===== src/rtl/pipe_stage_reg_pkg.sv =====
// Shared pipeline payload types and reset constants for the ysyx core.
// Stage registers build RST_VAL from these named fields.
package ysyx_22040125_pipe_pkg;

    localparam logic [63:0] PC_RST   = 64'h8000_0000;
    localparam logic [31:0] NOP_INST = 32'h0000_0013;

    typedef struct packed {
        logic [63:0] pc;
        logic [31:0] inst;
    } if_id_t;

    typedef struct packed {
        logic [63:0] pc;
        logic [31:0] inst;
        logic [63:0] rs1_val;
        logic [63:0] rs2_val;
        logic [63:0] imm;
        logic [4:0]  rd;
        logic [15:0] ctrl;
    } id_ex_t;

    typedef struct packed {
        logic [63:0] pc;
        logic [63:0] alu_res;
        logic [63:0] st_data;
        logic [4:0]  rd;
        logic [15:0] ctrl;
    } ex_mem_t;

    typedef struct packed {
        logic [63:0] pc;
        logic [63:0] wb_data;
        logic [4:0]  rd;
        logic        wen;
    } mem_wb_t;

    localparam int unsigned IF_ID_W  = $bits(if_id_t);
    localparam int unsigned ID_EX_W  = $bits(id_ex_t);
    localparam int unsigned EX_MEM_W = $bits(ex_mem_t);
    localparam int unsigned MEM_WB_W = $bits(mem_wb_t);

    localparam if_id_t IF_ID_RST = '{
        pc:   PC_RST,
        inst: NOP_INST
    };

    localparam id_ex_t ID_EX_RST = '{
        pc:      PC_RST,
        inst:    NOP_INST,
        rs1_val: 64'h0,
        rs2_val: 64'h0,
        imm:     64'h0,
        rd:      5'h0,
        ctrl:    16'h0
    };

    localparam ex_mem_t EX_MEM_RST = '{
        pc:      PC_RST,
        alu_res: 64'h0,
        st_data: 64'h0,
        rd:      5'h0,
        ctrl:    16'h0
    };

    localparam mem_wb_t MEM_WB_RST = '{
        pc:      PC_RST,
        wb_data: 64'h0,
        rd:      5'h0,
        wen:     1'b0
    };

    // A held beat that downstream refuses, outside a flush, is a stall.
    function automatic logic stall_event(
        input logic vld,
        input logic rdy,
        input logic fl
    );
        return vld && !rdy && !fl;
    endfunction

endpackage


===== src/rtl/pipe_stage_reg_skid_buf.sv =====
// Two-entry skid buffer for pipe_stage_reg; built only when
// PIPE_STAGE_SKID_EN is defined. in_ready comes straight from a flop.
`ifdef PIPE_STAGE_SKID_EN
module pipe_skid_buf #(
    parameter int unsigned       DATA_W  = 64,
    parameter logic [DATA_W-1:0] RST_VAL = {DATA_W{1'b0}}
) (
    input  logic              clk,
    input  logic              rst_ni,
    input  logic              flush_i,
    input  logic              in_valid_i,
    output logic              in_ready_o,
    input  logic [DATA_W-1:0] in_data_i,
    output logic              out_valid_o,
    input  logic              out_ready_i,
    output logic [DATA_W-1:0] out_data_o
);

    logic              main_vld_q;
    logic              main_vld_d;
    logic              skid_vld_q;
    logic              skid_vld_d;
    logic [DATA_W-1:0] main_q;
    logic [DATA_W-1:0] main_d;
    logic [DATA_W-1:0] skid_q;
    logic [DATA_W-1:0] skid_d;
    logic              in_xfer;
    logic              out_xfer;

    assign in_ready_o  = !skid_vld_q;
    assign out_valid_o = main_vld_q;
    assign out_data_o  = main_q;
    assign in_xfer     = in_valid_i && !skid_vld_q;
    assign out_xfer    = main_vld_q && out_ready_i;

    always_comb begin
        main_vld_d = main_vld_q;
        skid_vld_d = skid_vld_q;
        main_d     = main_q;
        skid_d     = skid_q;
        if (flush_i) begin
            main_vld_d = 1'b0;
            skid_vld_d = 1'b0;
            main_d     = RST_VAL;
            skid_d     = RST_VAL;
        end else if (out_xfer || !main_vld_q) begin
            // Main slot frees up: the older skid beat goes first.
            if (skid_vld_q) begin
                main_vld_d = 1'b1;
                main_d     = skid_q;
                skid_vld_d = 1'b0;
            end else if (in_xfer) begin
                main_vld_d = 1'b1;
                main_d     = in_data_i;
            end else begin
                main_vld_d = 1'b0;
            end
        end else if (in_xfer) begin
            skid_vld_d = 1'b1;
            skid_d     = in_data_i;
        end
    end

    always_ff @(posedge clk or negedge rst_ni) begin
        if (!rst_ni) begin
            main_vld_q <= 1'b0;
            skid_vld_q <= 1'b0;
            main_q     <= RST_VAL;
            skid_q     <= RST_VAL;
        end else begin
            main_vld_q <= main_vld_d;
            skid_vld_q <= skid_vld_d;
            main_q     <= main_d;
            skid_q     <= skid_d;
        end
    end

endmodule
`endif


===== src/rtl/pipe_stage_reg.sv =====
// Generic valid/ready pipeline stage register with flush and stall counter.
// Define PIPE_STAGE_SKID_EN for a registered in_ready via pipe_skid_buf.
module pipe_stage_reg
    import ysyx_22040125_pipe_pkg::*;
#(
    parameter int unsigned       DATA_W  = 64,
    parameter logic [DATA_W-1:0] RST_VAL = {DATA_W{1'b0}},
    parameter int unsigned       CNT_W   = 16
) (
    input  logic              clk,
    input  logic              rst,
    input  logic              flush,
    input  logic              in_valid,
    output logic              in_ready,
    input  logic [DATA_W-1:0] in_data,
    output logic              out_valid,
    input  logic              out_ready,
    output logic [DATA_W-1:0] out_data,
    input  logic              stall_clr,
    output logic [CNT_W-1:0]  stall_cnt
);

`ifdef PIPE_STAGE_SKID_EN
    pipe_skid_buf #(
        .DATA_W  (DATA_W),
        .RST_VAL (RST_VAL)
    ) u_skid (
        .clk         (clk),
        .rst_ni      (rst),
        .flush_i     (flush),
        .in_valid_i  (in_valid),
        .in_ready_o  (in_ready),
        .in_data_i   (in_data),
        .out_valid_o (out_valid),
        .out_ready_i (out_ready),
        .out_data_o  (out_data)
    );
`else
    logic              valid_q;
    logic              valid_d;
    logic [DATA_W-1:0] data_q;
    logic [DATA_W-1:0] data_d;
    logic              in_xfer;

    // Combinational from out_ready: a draining beat frees the slot now.
    assign in_ready  = out_ready || !valid_q;
    assign in_xfer   = in_valid && in_ready;
    assign out_valid = valid_q;
    assign out_data  = data_q;

    always_comb begin
        valid_d = valid_q;
        data_d  = data_q;
        if (flush) begin
            valid_d = 1'b0;
            data_d  = RST_VAL;
        end else if (in_xfer) begin
            valid_d = 1'b1;
            data_d  = in_data;
        end else if (valid_q && out_ready) begin
            valid_d = 1'b0;
        end
    end

    always_ff @(posedge clk or negedge rst) begin
        if (!rst) begin
            valid_q <= 1'b0;
            data_q  <= RST_VAL;
        end else begin
            valid_q <= valid_d;
            data_q  <= data_d;
        end
    end
`endif

    logic [CNT_W-1:0] cnt_q;
    logic [CNT_W-1:0] cnt_d;

    assign stall_cnt = cnt_q;

    always_comb begin
        cnt_d = cnt_q;
        if (stall_clr) begin
            cnt_d = '0;
        end else if (stall_event(out_valid, out_ready, flush)
                     && (cnt_q != {CNT_W{1'b1}})) begin
            cnt_d = cnt_q + 1'b1;
        end
    end

    always_ff @(posedge clk or negedge rst) begin
        if (!rst) begin
            cnt_q <= '0;
        end else begin
            cnt_q <= cnt_d;
        end
    end

endmodule


===== config.mk =====
export PLATFORM = asap7
export DESIGN_NAME = pipe_stage_reg
export DESIGN_NICKNAME = d
export VERILOG_FILES = /design/src/rtl/pipe_stage_reg_pkg.sv /design/src/rtl/pipe_stage_reg_skid_buf.sv /design/src/rtl/pipe_stage_reg.sv
export SDC_FILE = /design/constraint.sdc
export NUM_CORES = 1
export LEC_CHECK = 0
export ABC_AREA = 1
export BUFFER_PORTS_ARGS = -buffer_cell BUFx2_ASAP7_75t_R
export CAP_MARGIN = 30
export CORE_MARGIN = 1
export CORE_UTILIZATION = 55
export CORNER = TC
export CTS_CLUSTER_SIZE = 40
export DETAILED_ROUTE_END_ITERATION = 16
export PLACE_DENSITY = 0.86
export SLEW_MARGIN = 5
export SYNTH_ARGS = -nofsm -noshare
export SYNTH_HDL_FRONTEND = slang
export SYNTH_SLANG_ARGS = --single-unit

===== constraint.sdc =====
# times in ps, capacitances in fF
create_clock -name clk -period 440 [get_ports clk]
set_input_delay 22 -clock clk [delete_from_list [all_inputs] [get_ports clk]]
set_output_delay 22 -clock clk [all_outputs]
set_load 2 [all_outputs]

Word-level counts from Yosys, hierarchy flattened
Index checks and enable logic that the tools add are counted.

operators by class
  add/sub/neg operators = 1
  eq/ne operators = 1
  muxes and demuxes = 7
  reductions and logical operators = 12

operators with widths
  kind                                            count
  2-to-1 mux 64 bit                               2
  2-to-1 mux 16 bit                               2
  adder 16 x 1 -> 16 bit (second input constant)  1
  != test 16 bit (second input constant)          1
  logical AND 1 bit                               5
  nonzero test 2 bit                              2
  zero test 1 bit                                 3
  2-to-1 mux 1 bit                                3
  nonzero test 3 bit                              1
  logical OR 1 bit                                1

storage, ports and cells
  register bits after elaboration = 81
  output and inout port bits = 82
  logic and storage cells = 24

Longest topological paths before layout
Gate-level depths: netlist of run 1.

  word-level depth = 6
  depth in mapped cells = 9

Worst setup path after synthesis of run 1
OpenSTA, ideal clock, no wires.

  kind = register to register
  start = reg cnt_q[1], in the netlist stall_cnt[1]
  end = reg cnt_q[10], in the netlist stall_cnt[10]
  library setup time = 24.9 ps
  arrival time = 243.5 ps
  data required time = 415.1 ps
  slack = 171.6 ps
  cell stages (with the launch flop) = 9
  path buffers = 2
  clock period less this slack = 268.4 ps
  path through = DFFASRHQNx1 NOR2x2 NAND2x2 NOR2x2 AOI21x1 BUFx6f BUFx12f NOR3x1 AOI21x1

between the ends
  cells in the longest elaborated chain, start to end = 3
  elaborated cells on any way between the ends = 6
  classes of those cells = add/sub: 1; eq/ne: 1; mux: 2; reduce/logical: 2

ends and longest elaborated chain
  element                                                          RTL line                                    RTL
  from (decl)                                                      pipe_stage_reg.sv:76                        logic [CNT_W-1:0] cnt_q;
  from (signal assigned)                                           pipe_stage_reg.sv:95                        cnt_q <= cnt_d;
  adder 16 x 1 -> 16 bit / != test 16 bit (equally long branches)  pipe_stage_reg.sv:87, pipe_stage_reg.sv:86
  2-to-1 mux 16 bit / logical AND 1 bit (equally long branches)    pipe_stage_reg.sv:85, pipe_stage_reg.sv:86
  2-to-1 mux 16 bit / nonzero test 2 bit (equally long branches)   -

Several ways; a longest one is shown, not always the timed one. The select of a mux whose other input is x is not followed.
A chain may end at the register's enable or synchronous reset.

Worst setup path after layout of run 1
Same ends and word-level chain as after synthesis.

==> results.txt, run 1 <==
- Nets: between 800 and 900
- CTS built an H-tree with a depth of 3.
- The share of total power dissipated in combinational logic is 0.289.
- Fill cells in the final layout number ~380.
* Run status: completed
- The worst setup path is captured at a register.
* Clock network fraction of total power: 0.290
- Post-Syn Area per Cell: roughly 0.16 um^2
- Clock skew after layout: slightly below 6 ps
- For this design the total switching power over the nets is roughly 0.14 mW.
* Area added between synthesis and finish: 52.86%
- Dpl cells: about 640
- From bottom edge to top edge, the die measures 12.08 um.
- Buffers added to address setup during post-CTS repair amount to 0.
- In this run the critical register-to-register path is launched from stall_cnt[1].
- Final hold analysis gives a worst-case slack of 3.934 ps.
- In this run the clock root is driven by a BUFx2.
- TritonCTS built the clock tree.
- In this run, synthesis produced a sequential element count of 81.
- Unrepaired setup endpoints after global routing: no
- Hold violation total from the final report: 0
- Arrival time at the worst endpoint: 394 ps
- In this run the static leakage power is around 56 nW.
- Chip Width: 12.08 um
* Iteration-0 DRC Markers: ~130
- Buffers inserted during clock tree synthesis total 9.
- The tool flagged a number of max-cap violations equal to 0.
- Overall routing resource usage: 0.1237
* Yosys Warn Count: 1
- Synth cell types: 26
- Once detail routing completed, the nets flagged for antenna violations numbered 0.
- After the flow finishes, the layout carries non-filler instances totaling 829.
* Via count: about 5300
- Wire length after detailed routing: 1711 um
- Final cycle utilization of the critical path: 0.7932
- Ratio of routed vias to standard cells: between 6 and 7
- Of the total power, registers draw 0.421.
- Area of the core region: 100.3 um^2
- Cell internal power was estimated by the tool at 0.2514 mW.
- At the end of the flow the core is filled with cells to 0.8509.
- For this design, the sink count on the clock tree is 81.
- The worst hold path begins at in_data[41].
* Final-layout setup total negative slack: 0 ps
- Of the synthesized area, sequential elements account for 0.5497.
* Final Setup Violations: 0
- VDD sags by at most approximately 2.1 mV.
* Post-cts sizing count: 0
* Worst max-slew margin expressed relative to the limit: 0.5336
- Overflow after GRT: 0
* Top-level I/O count: 152
* Layout cell share with drive strength beyond 1: 0.4795
- The tightest min-delay check is of the in -> reg type.
- Buffers placed on the I/O ports in this run total approximately 150.
- The first detailed-routing pass took 4 iterations.
* Clock transition time at the flip-flop clock pins of the worst setup and hold paths: approximately 38 ps
- Setup slack, reg-to-reg: 91 ps
- Tracing the worst setup path back leads to its startpoint at stall_cnt[1].
- Once detailed placement completed, the half-perimeter wirelength came to between 900 and 1000 um.
* Wire length of the first global-routing pass: about 2300 um
- Number of antenna cells inserted: 0
- For this run, design rule violations remaining after detail routing come to 0.
* Max-slew violation count: 0
- The worst setup path is launched from a register.
- Critical Path Fanout Max: 10
- Largest net degree at the start of global routing: between 60 and 70
- CP required: between 400 and 500 ps
* Wire length per cell after detailed routing: 2.064 um
- Die Footprint: between 100 and 150 um^2
- The longest clock path from root to sink contains 2 buffers.
- Actual transition at the worst max-transition pin: ~150 ps
- For the worst-skew pair, the clock arrives at the later sink with an insertion delay of 66 ps.
* Max Clk Rate: 2865 MHz
- By startpoint and endpoint, the worst setup path is classified as reg -> reg.
* Starting density of the core: 0.5567
- Dividing total power by cell area gives a power density of between 4000 and 5000 nW/um^2.
* Synthesized area: approximately 56 um^2
- Time the worst path needs with I/O delays and setup: between 300 and 400 ps
- Net switching share of the total power: 0.3508
- Buffers inserted to repair hold after CTS numbered between 100 and 150.
- Number of core rows: 37
- Synthesized netlist cell count: between 300 and 400
- At the end of routability-driven placement, the weighted congestion stood at approximately 0.56.
- The via count of the first global-routing pass is roughly 4900.
==> cells by family after synthesis <==
family	after synthesis	synth area share
buffers and inverters	106	0.1010
AO/OA/AOI/OAI	93	0.2101
flip-flops	81	0.5497
AND/OR/NAND/NOR	62	0.1182
XOR/XNOR	7	0.02010
other	1	0.0007831
==> power groups by stage <==
| stage | clock network (mW) | logic (mW) | registers, mW |
|---|---|---|---|
| final | 0.112 | 0.112 | 0.163 |
| after detailed placement | 0 | 0.0810 | 0.168 |
| after global routing | 0.117 | 0.117 | 0.164 |
| after CTS | 0.109 | 0.101 | 0.163 |
| after floorplan | 0 | 0.0478 | 0.167 |
| after global placement | 0 | 0.0790 | 0.167 |
==> layout make-up <==
type	instances	area, um^2	area share
Sequential cell	81	30.71	0.3596
Timing Repair Buffer	330	24.36	0.2853
Multi-Input combinational cell	162	19.46	0.2280
Inverter	88	3.966	0.04645
Tie cell	81	3.543	0.04150
Tap cell	74	2.158	0.02527
Clock buffer	13	1.181	0.01383
==> routing by layer <==
layer / share of wire / wire length (um) / track usage / vias to the layer above
M1: - / - / - / 1840
M7: 0 / 0 / 0 / -
M3: 0.52 / 884 / 0.2586 / 557
M5: 0.067 / 115 / 0.05422 / 2
M6: 0 / 0 / 0 / 0
M4: 0.14 / 235 / 0.05053 / 128
M2: 0.28 / 475 / 0.2468 / 2756
==> final timing paths <==
path	endpoint	depth (start not counted)
worst max-delay path	stall_cnt[10]	7
worst min-delay path	out_data[41]	4
worst max register to register	stall_cnt[10]	7
worst min register to register	stall_cnt[2]	1
max in group asynchronous	stall_cnt[12]	5
min in group asynchronous	stall_cnt[1]	4
==> cell usage in the layout, fill, tap and decap left out <==
| cell | count |
|---|---|
| INVx8 | 1 |
| AO22x1 | 64 |
| OA21x2 | 1 |
| AND3x1 | 1 |
| NAND3x1 | 6 |
| OAI21x1 | 7 |
| AOI21x1 | 17 |
| DFFASRHQNx1 | 81 |
| BUFx2 | 336 |
| NAND2x1 | 20 |
| NAND2x2 | 3 |
| BUFx16f | 1 |
| OR3x2 | 1 |
| NOR3x1 | 6 |
| BUFx10 | 1 |
| INVx2 | 1 |
| NOR2x1 | 20 |
| NOR2x2 | 2 |
| INVx1 | 86 |
| AO21x1 | 3 |
| AND2x2 | 2 |
| OR2x2 | 1 |
| BUFx8 | 1 |
| TIEHIx1 | 81 |
| XOR2x2 | 7 |
| AOI211x1 | 1 |
| BUFx3 | 4 |
==> flip-flops by register name, summed over array words and instances, names as in the netlist <==
name and count:
out_data 64, stall_cnt 16, out_valid 1
==> metrics by stage <==
step	power, mW	worst slack, ps	cell area [um^2]
3_3_place_gp	0.2462	104.6	71.19
5_1_grt	0.3972	81.15	85.38
6_report	0.3873	90.97	85.38
3_5_place_dp	0.2485	95.25	71.51
4_1_cts	0.3726	93.94	82.32
2_1_floorplan	0.2144	171.6	59.36
==> synth_stat cells <==
cell type     n  area, um^2
AO21x1        3      0.2624
OAI21x1       7      0.8165
NAND2x2       3      0.4374
AO22x1       64       8.398
BUFx12f       1      0.2624
BUFx2        13      0.9477
BUFx6f        2      0.2916
OR2x2         1     0.08748
OR3x2         1      0.1021
XOR2x2        7       1.123
NOR2x1       20       1.750
INVx2         1     0.05832
NAND2x1      20       1.750
AOI21x1      17       1.983
BUFx3         2      0.1750
NOR2x2        2      0.2916
AND2x2        2      0.1750
INVx1        86       3.762
NOR3x1        6      0.9623
INVx8         1      0.1458
AND3x1        1     0.08748
NAND3x1       6      0.9623
DFFASRHQNx1  81       30.71
AOI211x1      1      0.1750
OA21x2        1      0.1021
TIEHIx1       1     0.04374
==> worst max-delay path, cell delays in order (launching register included) <==
cell and delay [ps]:
DFFASRHQNx1 86, NOR2x2 25, NAND2x2 26, NOR2x2 27, AOI21x1 63, BUFx3 54, NOR3x1 22, AOI21x1 19
Power figures use the tool's default switching activity.
==> run 2: changes to the inputs <==
--- a/config.mk
+++ b/config.mk
@@ -9,11 +9,11 @@
 export BUFFER_PORTS_ARGS = -buffer_cell BUFx2_ASAP7_75t_R
 export CAP_MARGIN = 30
 export CORE_MARGIN = 1
-export CORE_UTILIZATION = 55
+export CORE_UTILIZATION = 46
 export CORNER = TC
 export CTS_CLUSTER_SIZE = 40
 export DETAILED_ROUTE_END_ITERATION = 16
-export PLACE_DENSITY = 0.86
+export PLACE_DENSITY = 0.77
 export SLEW_MARGIN = 5
 export SYNTH_ARGS = -nofsm -noshare
 export SYNTH_HDL_FRONTEND = slang
==> constraint.sdc (replaced) <==
# times in ps, capacitances in fF
create_clock -name clk -period 295 [get_ports clk]
set_input_delay 14.75 -clock clk [delete_from_list [all_inputs] [get_ports clk]]
set_output_delay 14.75 -clock clk [all_outputs]
set_load 2 [all_outputs]
==> run 2 against run 1 <==
Net effect: die area up 16%; maximum frequency rose by 25%; sequential share of layout area down 0.56 points; first-iteration DRC count is 1.6% higher; count of clock-buffer cells in the layout is the same; clock power grew 93%; worst setup slack got worse by 74 ps; largest cell class unchanged; largest power group unchanged.
==> results.txt, run 2 (synthesis results as in run 1) <==
- Max Cap Viol: 0
- Number of core rows: 40
- Hold violation total from the final report: 0
* Number of flip-flops under the largest register name: 64
* Beginning of the worst register-to-register path: stall_cnt[0]
- The tightest min-delay check is of the in -> reg type.
- The detail route stage leaves a number of antenna-violating nets equal to 0.
- TritonCTS created 9 clock buffers.
* Ratio of routed vias to standard cells: 5.981
- After clock tree synthesis, the setup repair step added 0 buffers.
* Number of antenna cells inserted: 0
- Setup CP Type: reg -> reg
- The tightest hold path in the finished design has a slack of 1.825 ps.
- The filler cells instantiated in the layout total 509.
- Die H: around 13 um
- Total number of H-tree levels: 3
* Wire length of the first global-routing pass: roughly 2200 um
- Setup repair after global routing left no endpoint under its margin.
* Via count of the first global-routing pass: roughly 4800
- Longest individual stage delay on the worst path: roughly 75 ps
- The cell family contributing the most delay on the critical path is simple AND/OR/NAND/NOR gates.
- Wire length after detailed routing: approximately 1500 um
- The detailed router placed approximately 5100 vias in this run.
- The die covers 169.5 um^2.
* Run status: completed
- The slowest stage of the critical path is the DFFASRHQNx1 cell.
- M2 wire length: between 400 and 500 um
- Top-level I/O count: 152
- Leakage power: about 60 nW
- Setup violations remaining at the end of the flow were counted as 0.
- Layout cell share with drive strength beyond 1: 0.4863
- RD Place Congestion: 0.5618
- Entering global routing, the biggest net connects 65 pins.
- Arrival time at the worst endpoint: between 300 and 400 ps
- The endpoint identified for the worst register-to-register timing path is stall_cnt[14].
* Max-slew violation count: 0
* Number of port buffers: 151
* Kind of end point of the critical path: register
* Area added between synthesis and finish: 55.26%
* Sink count of the clock tree: 81
- Dividing the detail-routed wire length by the instance count gives about 1.8 um.
* Max Clk Rate: roughly 3600 MHz
- Actual transition at the worst max-transition pin: approximately 120 ps
* Overall routing resource usage: 0.1031
- Clk Tree Root Cell: BUFx4
* Power per standard cell area: between 7000 and 8000 nW/um^2
* Area of the core region: 118.4 um^2
* Worst Hold End: out_data[53]
- Time the worst path needs with I/O delays and setup: 278.5 ps
- TritonCTS built the clock tree.
* Most frequent cells in the layout: BUFx2 (328), INVx1 (86), DFFASRHQNx1 (81), TIEHIx1 (81), AO22x1 (64)
- Post-DP HPWL: around 900 um
- Setup total negative slack on the finished layout was measured at 0 ps.
- Final cycle utilization of the critical path: 0.9440
* CP required: 351 ps
* Clock skew after layout: approximately 3.8 ps
* Depth of the worst hold-timing path: 4
- In this run the tightest slew margin relative to its limit is 0.6188.
- Worst r2r path cells: 8
- Overflow after GRT: 0
- Critical path cell sequence: NOR2x2, NAND2x2, NOR2x2, AOI21x1, BUFx3, INVx8, NAND2x2, AOI21x1
* M4 WL post-DR: ~220 um
- The startpoint identified for the worst hold timing path is in_data[53].
- Setup slack, reg-to-reg: about 17 ps
- Clock transition time at the flip-flop clock pins of the worst setup and hold paths: 25 ps
* Clock buffer depth: 2
* Routed length on M3: ~800 um
- Nets: 830
- Leaving out fill and tap cells, the most frequent cell in the layout is BUFx2.
- Critical path launch point type: register
* Critical Path Fanout Max: 8
- The critical path contains buffers and inverters numbering 2 combined.
* Later-pin clock latency in the skew report: 63 ps
- Starting density of the core: 0.4718
* Chip Width: about 13 um
- DRC errors left: 0
- Iteration-0 DRC Markers: around 130
- IR Drop Worst-Case VDD: 4.963 mV
- After clock tree synthesis, the repair step resized 0 gates.
* DR pass1 iterations: 4
run 2: cell count changes in the layout (fill, tap and decap cells not counted), sizes merged:
cell / previous run / this run
INV: 88 / 91
BUF: 343 / 350
run 2: worst max-delay path by stage:
stage / start / endpoint / cells past startpoint
2_1_floorplan: stall_cnt[1] / stall_cnt[10] / 8
3_3_place_gp: stall_cnt[0] / stall_cnt[2] / 8
3_5_place_dp: stall_cnt[0] / stall_cnt[3] / 8
4_1_cts: stall_cnt[0] / stall_cnt[12] / 8
5_1_grt: stall_cnt[0] / stall_cnt[12] / 8
6_report: stall_cnt[0] / stall_cnt[14] / 8
run 2: tightest hold or removal path, stage by stage:
cell and delay [ps]:
BUFx2 15, BUFx2 17, BUFx2 17, AO22x1 18
run 2: cell type report:
type / count / area [um^2] / share of cell area
clock inverters: 3 / 0.2479 / 0.002858
tie cells: 81 / 3.543 / 0.04085
repair buffers: 337 / 24.89 / 0.2870
multi-input cells: 162 / 19.46 / 0.2244
inverters: 88 / 3.966 / 0.04573
well taps: 80 / 2.333 / 0.02690
clock buffers: 13 / 1.575 / 0.01816
flip-flops and latches: 81 / 30.71 / 0.3541
run 2: where the power goes:
| part | leakage (nW) | switching [mW] | internal (mW) | total [mW] |
|---|---|---|---|---|
| Combinational | 44.0 | 0.0846 | 0.0803 | 0.165 |
| Sequential | 12.4 | 0.00934 | 0.234 | 0.243 |
| Clock | 2.28 | 0.113 | 0.102 | 0.216 |
run 2: metrics by stage:
| stage | instances | cell area (um^2) | utilization | setup slack (ps) | total power [mW] |
|---|---|---|---|---|---|
| 2_1_floorplan | 430 | 59.36 | - | 26.61 | 0.3198 |
| 3_3_place_gp | 653 | 72.07 | 0.6087 | 24.82 | 0.3687 |
| 3_5_place_dp | 653 | 72.07 | 0.6087 | 19.27 | 0.3705 |
| 4_1_cts | 805 | 83.81 | 0.7079 | 15.87 | 0.6098 |
| 5_1_grt | 845 | 86.72 | 0.7325 | 5.636 | 0.6428 |
| 6_report | 845 | 86.72 | 0.7325 | 16.52 | 0.6235 |
run 2: routing by layer:
layer | GRT usage | vias up | share of wire
M1 | - | 1857 | -
M2 | 0.2112 | 2657 | 0.30
M3 | 0.2130 | 459 | 0.51
M4 | 0.05599 | 81 | 0.15
M5 | 0.02694 | 0 | 0.034
M6 | 0 | 0 | 0
M7 | 0 | - | 0
run 2: repair_timing:
item / in CTS / in global routing
hold endpoints to repair: 95 / 87
endpoints found under the setup margin: 0 / 0
hold buffers: 136 / 40
==> run 3: changes to the inputs <==
--- a/config.mk
+++ b/config.mk
@@ -11,6 +11,7 @@
 export CORE_MARGIN = 1
 export CORE_UTILIZATION = 46
 export CORNER = TC
+export CTS_BUF_LIST = BUFx16f_ASAP7_75t_R
 export CTS_CLUSTER_SIZE = 40
 export DETAILED_ROUTE_END_ITERATION = 16
 export PLACE_DENSITY = 0.77
==> run 3 against run 2 <==
Net effect: cell area shrank 7.3%; clock skew fell by 0.63 ps; sequential power about the same; critical path depth unchanged; register-to-register slack better by 4 ps; core utilization decreased by 5.4 points.
==> results.txt, run 3 (synthesis results as in run 1) <==
- Run status: completed
- Critical path cell sequence: NOR2x2, NAND2x2, NOR2x2, AOI21x1, BUFx3, INVx8, NAND2x2, AOI21x1
- Across all register-to-register paths, the minimum setup slack is 21 ps.
- Hold violation total from the final report: 0
- Number of hold-repair buffers added at the cts stage: 68
- Most common library cell in the layout ignoring fill and taps: BUFx2
* Max-slew violation count: 0
- CP required: roughly 330 ps
- For the pin with the worst max-slew slack, the measured transition is 130.8 ps.
* Number of antenna cells inserted: 0
- The finished layout holds roughly 740 standard cells, fillers aside.
- Sink count of the clock tree: 81
- Final-layout setup total negative slack: 0 ps
- Clock buffer count from CTS: 9
- Buffers placed on the I/O ports in this run total approximately 150.
- Top-level I/O count: around 150
* Combinational power share: 0.187
- Clock skew after layout: between 3 and 4 ps
* Net Switching: roughly 0.22 mW
- The final route contains ~4500 vias.
- Layout cell share with drive strength beyond 1: 0.4003
* Total number of cells along the worst setup path: 8
- In this design, the stage delay of the slowest critical-path cell is 71 ps.
- For this run, the post-layout net count is 722.
* Overflow after GRT: 0
- The share of total power dissipated in sequential elements is 0.334.
- Max-cap violations in this run came to 0.
- DP Worst Slack: just under 20 ps
* Later-pin clock latency in the skew report: 47 ps
- Clock buffer depth: 2
- Area added between synthesis and finish: 43.90%
- Setup violations remaining at the end of the flow were counted as 0.
- Chip Width: 13.02 um
- Post-CTS Setup Inserts: 0
* M2 wire length: approximately 430 um
- Most frequent cells in the layout: BUFx2 (219), INVx1 (87), DFFASRHQNx1 (81), TIEHIx1 (81), AO22x1 (64)
- In the routed design, unresolved DRC markers number 0.
* Max Clk Rate: approximately 3600 MHz
- Count of nets left with antenna violations after detail routing: 0
- Overall routing resource usage: 0.09479
* Beginning of the worst register-to-register path: stall_cnt[0]
* Number of core rows: 40
* Worst max-slew margin expressed relative to the limit: 0.5912
- Total number of H-tree levels: 3
* Wire length per cell after detailed routing: between 1.5 and 2 um
- The wire-length estimate of the detail-placed layout is about 910 um.
- Clock-pin slew was measured on the worst setup and hold paths at between 10 and 15 ps.
- STA classifies the critical path endpoint as a register.
* Starting density of the core: 0.4718
- The routed design has around 1300 um of wire.
- In this run the clock root is driven by a BUFx16f.
- In this run the standard cell core region covers around 120 um^2.
- TritonCTS built the clock tree.
- The worst register-to-register path ends at stall_cnt[14].
* Fillers: about 570
* Final cycle utilization of the critical path: 0.9294
- On the critical path the largest part of the delay comes from simple AND/OR/NAND/NOR gates.
* Die Footprint: ~170 um^2
- The pre-antenna-repair detailed-routing pass consisted of 4 iterations.
- Clock network fraction of total power: 0.479
* Sequential cell area in the final layout: approximately 31 um^2
- Largest net degree at the start of global routing: 65
* Crit path max-delay cell type: DFFASRHQNx1
- Critical Path Fanout Max: 8
* Dpl cells: 653
- STA puts the critical path data arrival time at approximately 310 ps.
* Type of the tightest min-delay check: in -> async
- The analysis attributes to cell leakage a power of 53.69 nW.
- Worst Path Buf+Inv: 2
- For this design the ratio of total power to cell area is roughly 9000 nW/um^2.
- Combined area of the multi-input logic cells: 19.46 um^2
- Setup repair after global routing left no endpoint under its margin.
- The worst setup path is of the reg -> reg kind.
* Least setup slack across all paths after layout: ~21 ps
* Net switching share of the total power: 0.3005
- Via count of the first global-routing pass: roughly 4400
* Number of flip-flops under the largest register name: 64
- RD Place Congestion: between 0.5 and 0.6
* Routed length on M3: approximately 610 um
- Crit path capture: stall_cnt[14]
- STA classifies the critical path startpoint as a register.
* Ratio of routed vias to standard cells: between 6 and 7
* Launching element of the worst setup path: stall_cnt[0]
- Time the worst path needs with I/O delays and setup: approximately 270 ps
* Wire length of the first global-routing pass: 2058 um
* Post-cts sizing count: 0
* IR Drop Worst-Case VDD: about 5.0 mV
- Iteration-0 DRC Markers: 61
- Summed over all nets, wire length on M4 after detailed routing comes to around 170 um.
- Internal power: about 0.5 mW
* Worst r2r path cells: 8
- The die is 13.02 um tall.
==> run 3: changes by cell type in the layout (fill, tap and decap cells not counted) <==
cell	change
BUFx10	-2
BUFx16f	+9
BUFx2	-109
BUFx4	-9
BUFx8	-1
INVx1	+1
INVx2	+3
==> run 3: metal layers <==
layer / part of all wire / global-route usage
M2: 0.34 / 0.2026
M3: 0.47 / 0.1825
M4: 0.13 / 0.05073
M5: 0.053 / 0.03435
M6: 0 / 0
M7: 0 / 0
==> run 3: power by group through the flow <==
stage                     combinational, mW  clock, mW  sequential, mW
after floorplan                      0.0713          0           0.248
after global placement                0.120          0           0.249
after detailed placement              0.121          0           0.249
after CTS                             0.137      0.355           0.246
after global routing                  0.145      0.366           0.246
final                                 0.138      0.352           0.245
==> run 3: area by class of cell <==
cell class,instances,share of cell area
clock buffer,9,0.03592
clock inverter,7,0.005804
inverter,88,0.04934
multi-input combinational,162,0.2422
sequential,81,0.3820
tap,80,0.02902
tie,81,0.04408
timing repair buffer,229,0.2117
==> run 3: worst min-delay path by stage <==
stage                         to  slack [ps]
finish              stall_cnt[1]           3
global route        out_data[54]           1
CTS                 out_data[45]           3
detailed placement     out_valid          34
global placement       out_valid          33
floorplan            out_data[0]          -6
==> run 3: stage by stage <==
step	cell area (um^2)	total power, mW	util	hold WS, ps
6_report	80.38	0.7355	0.6789	3.102
4_1_cts	80.38	0.7375	0.6789	3.009
2_1_floorplan	59.36	0.3198	-	-6.413
3_3_place_gp	72.07	0.3687	0.6087	33.44
5_1_grt	80.38	0.7578	0.6789	1.037
3_5_place_dp	72.07	0.3705	0.6087	34.47
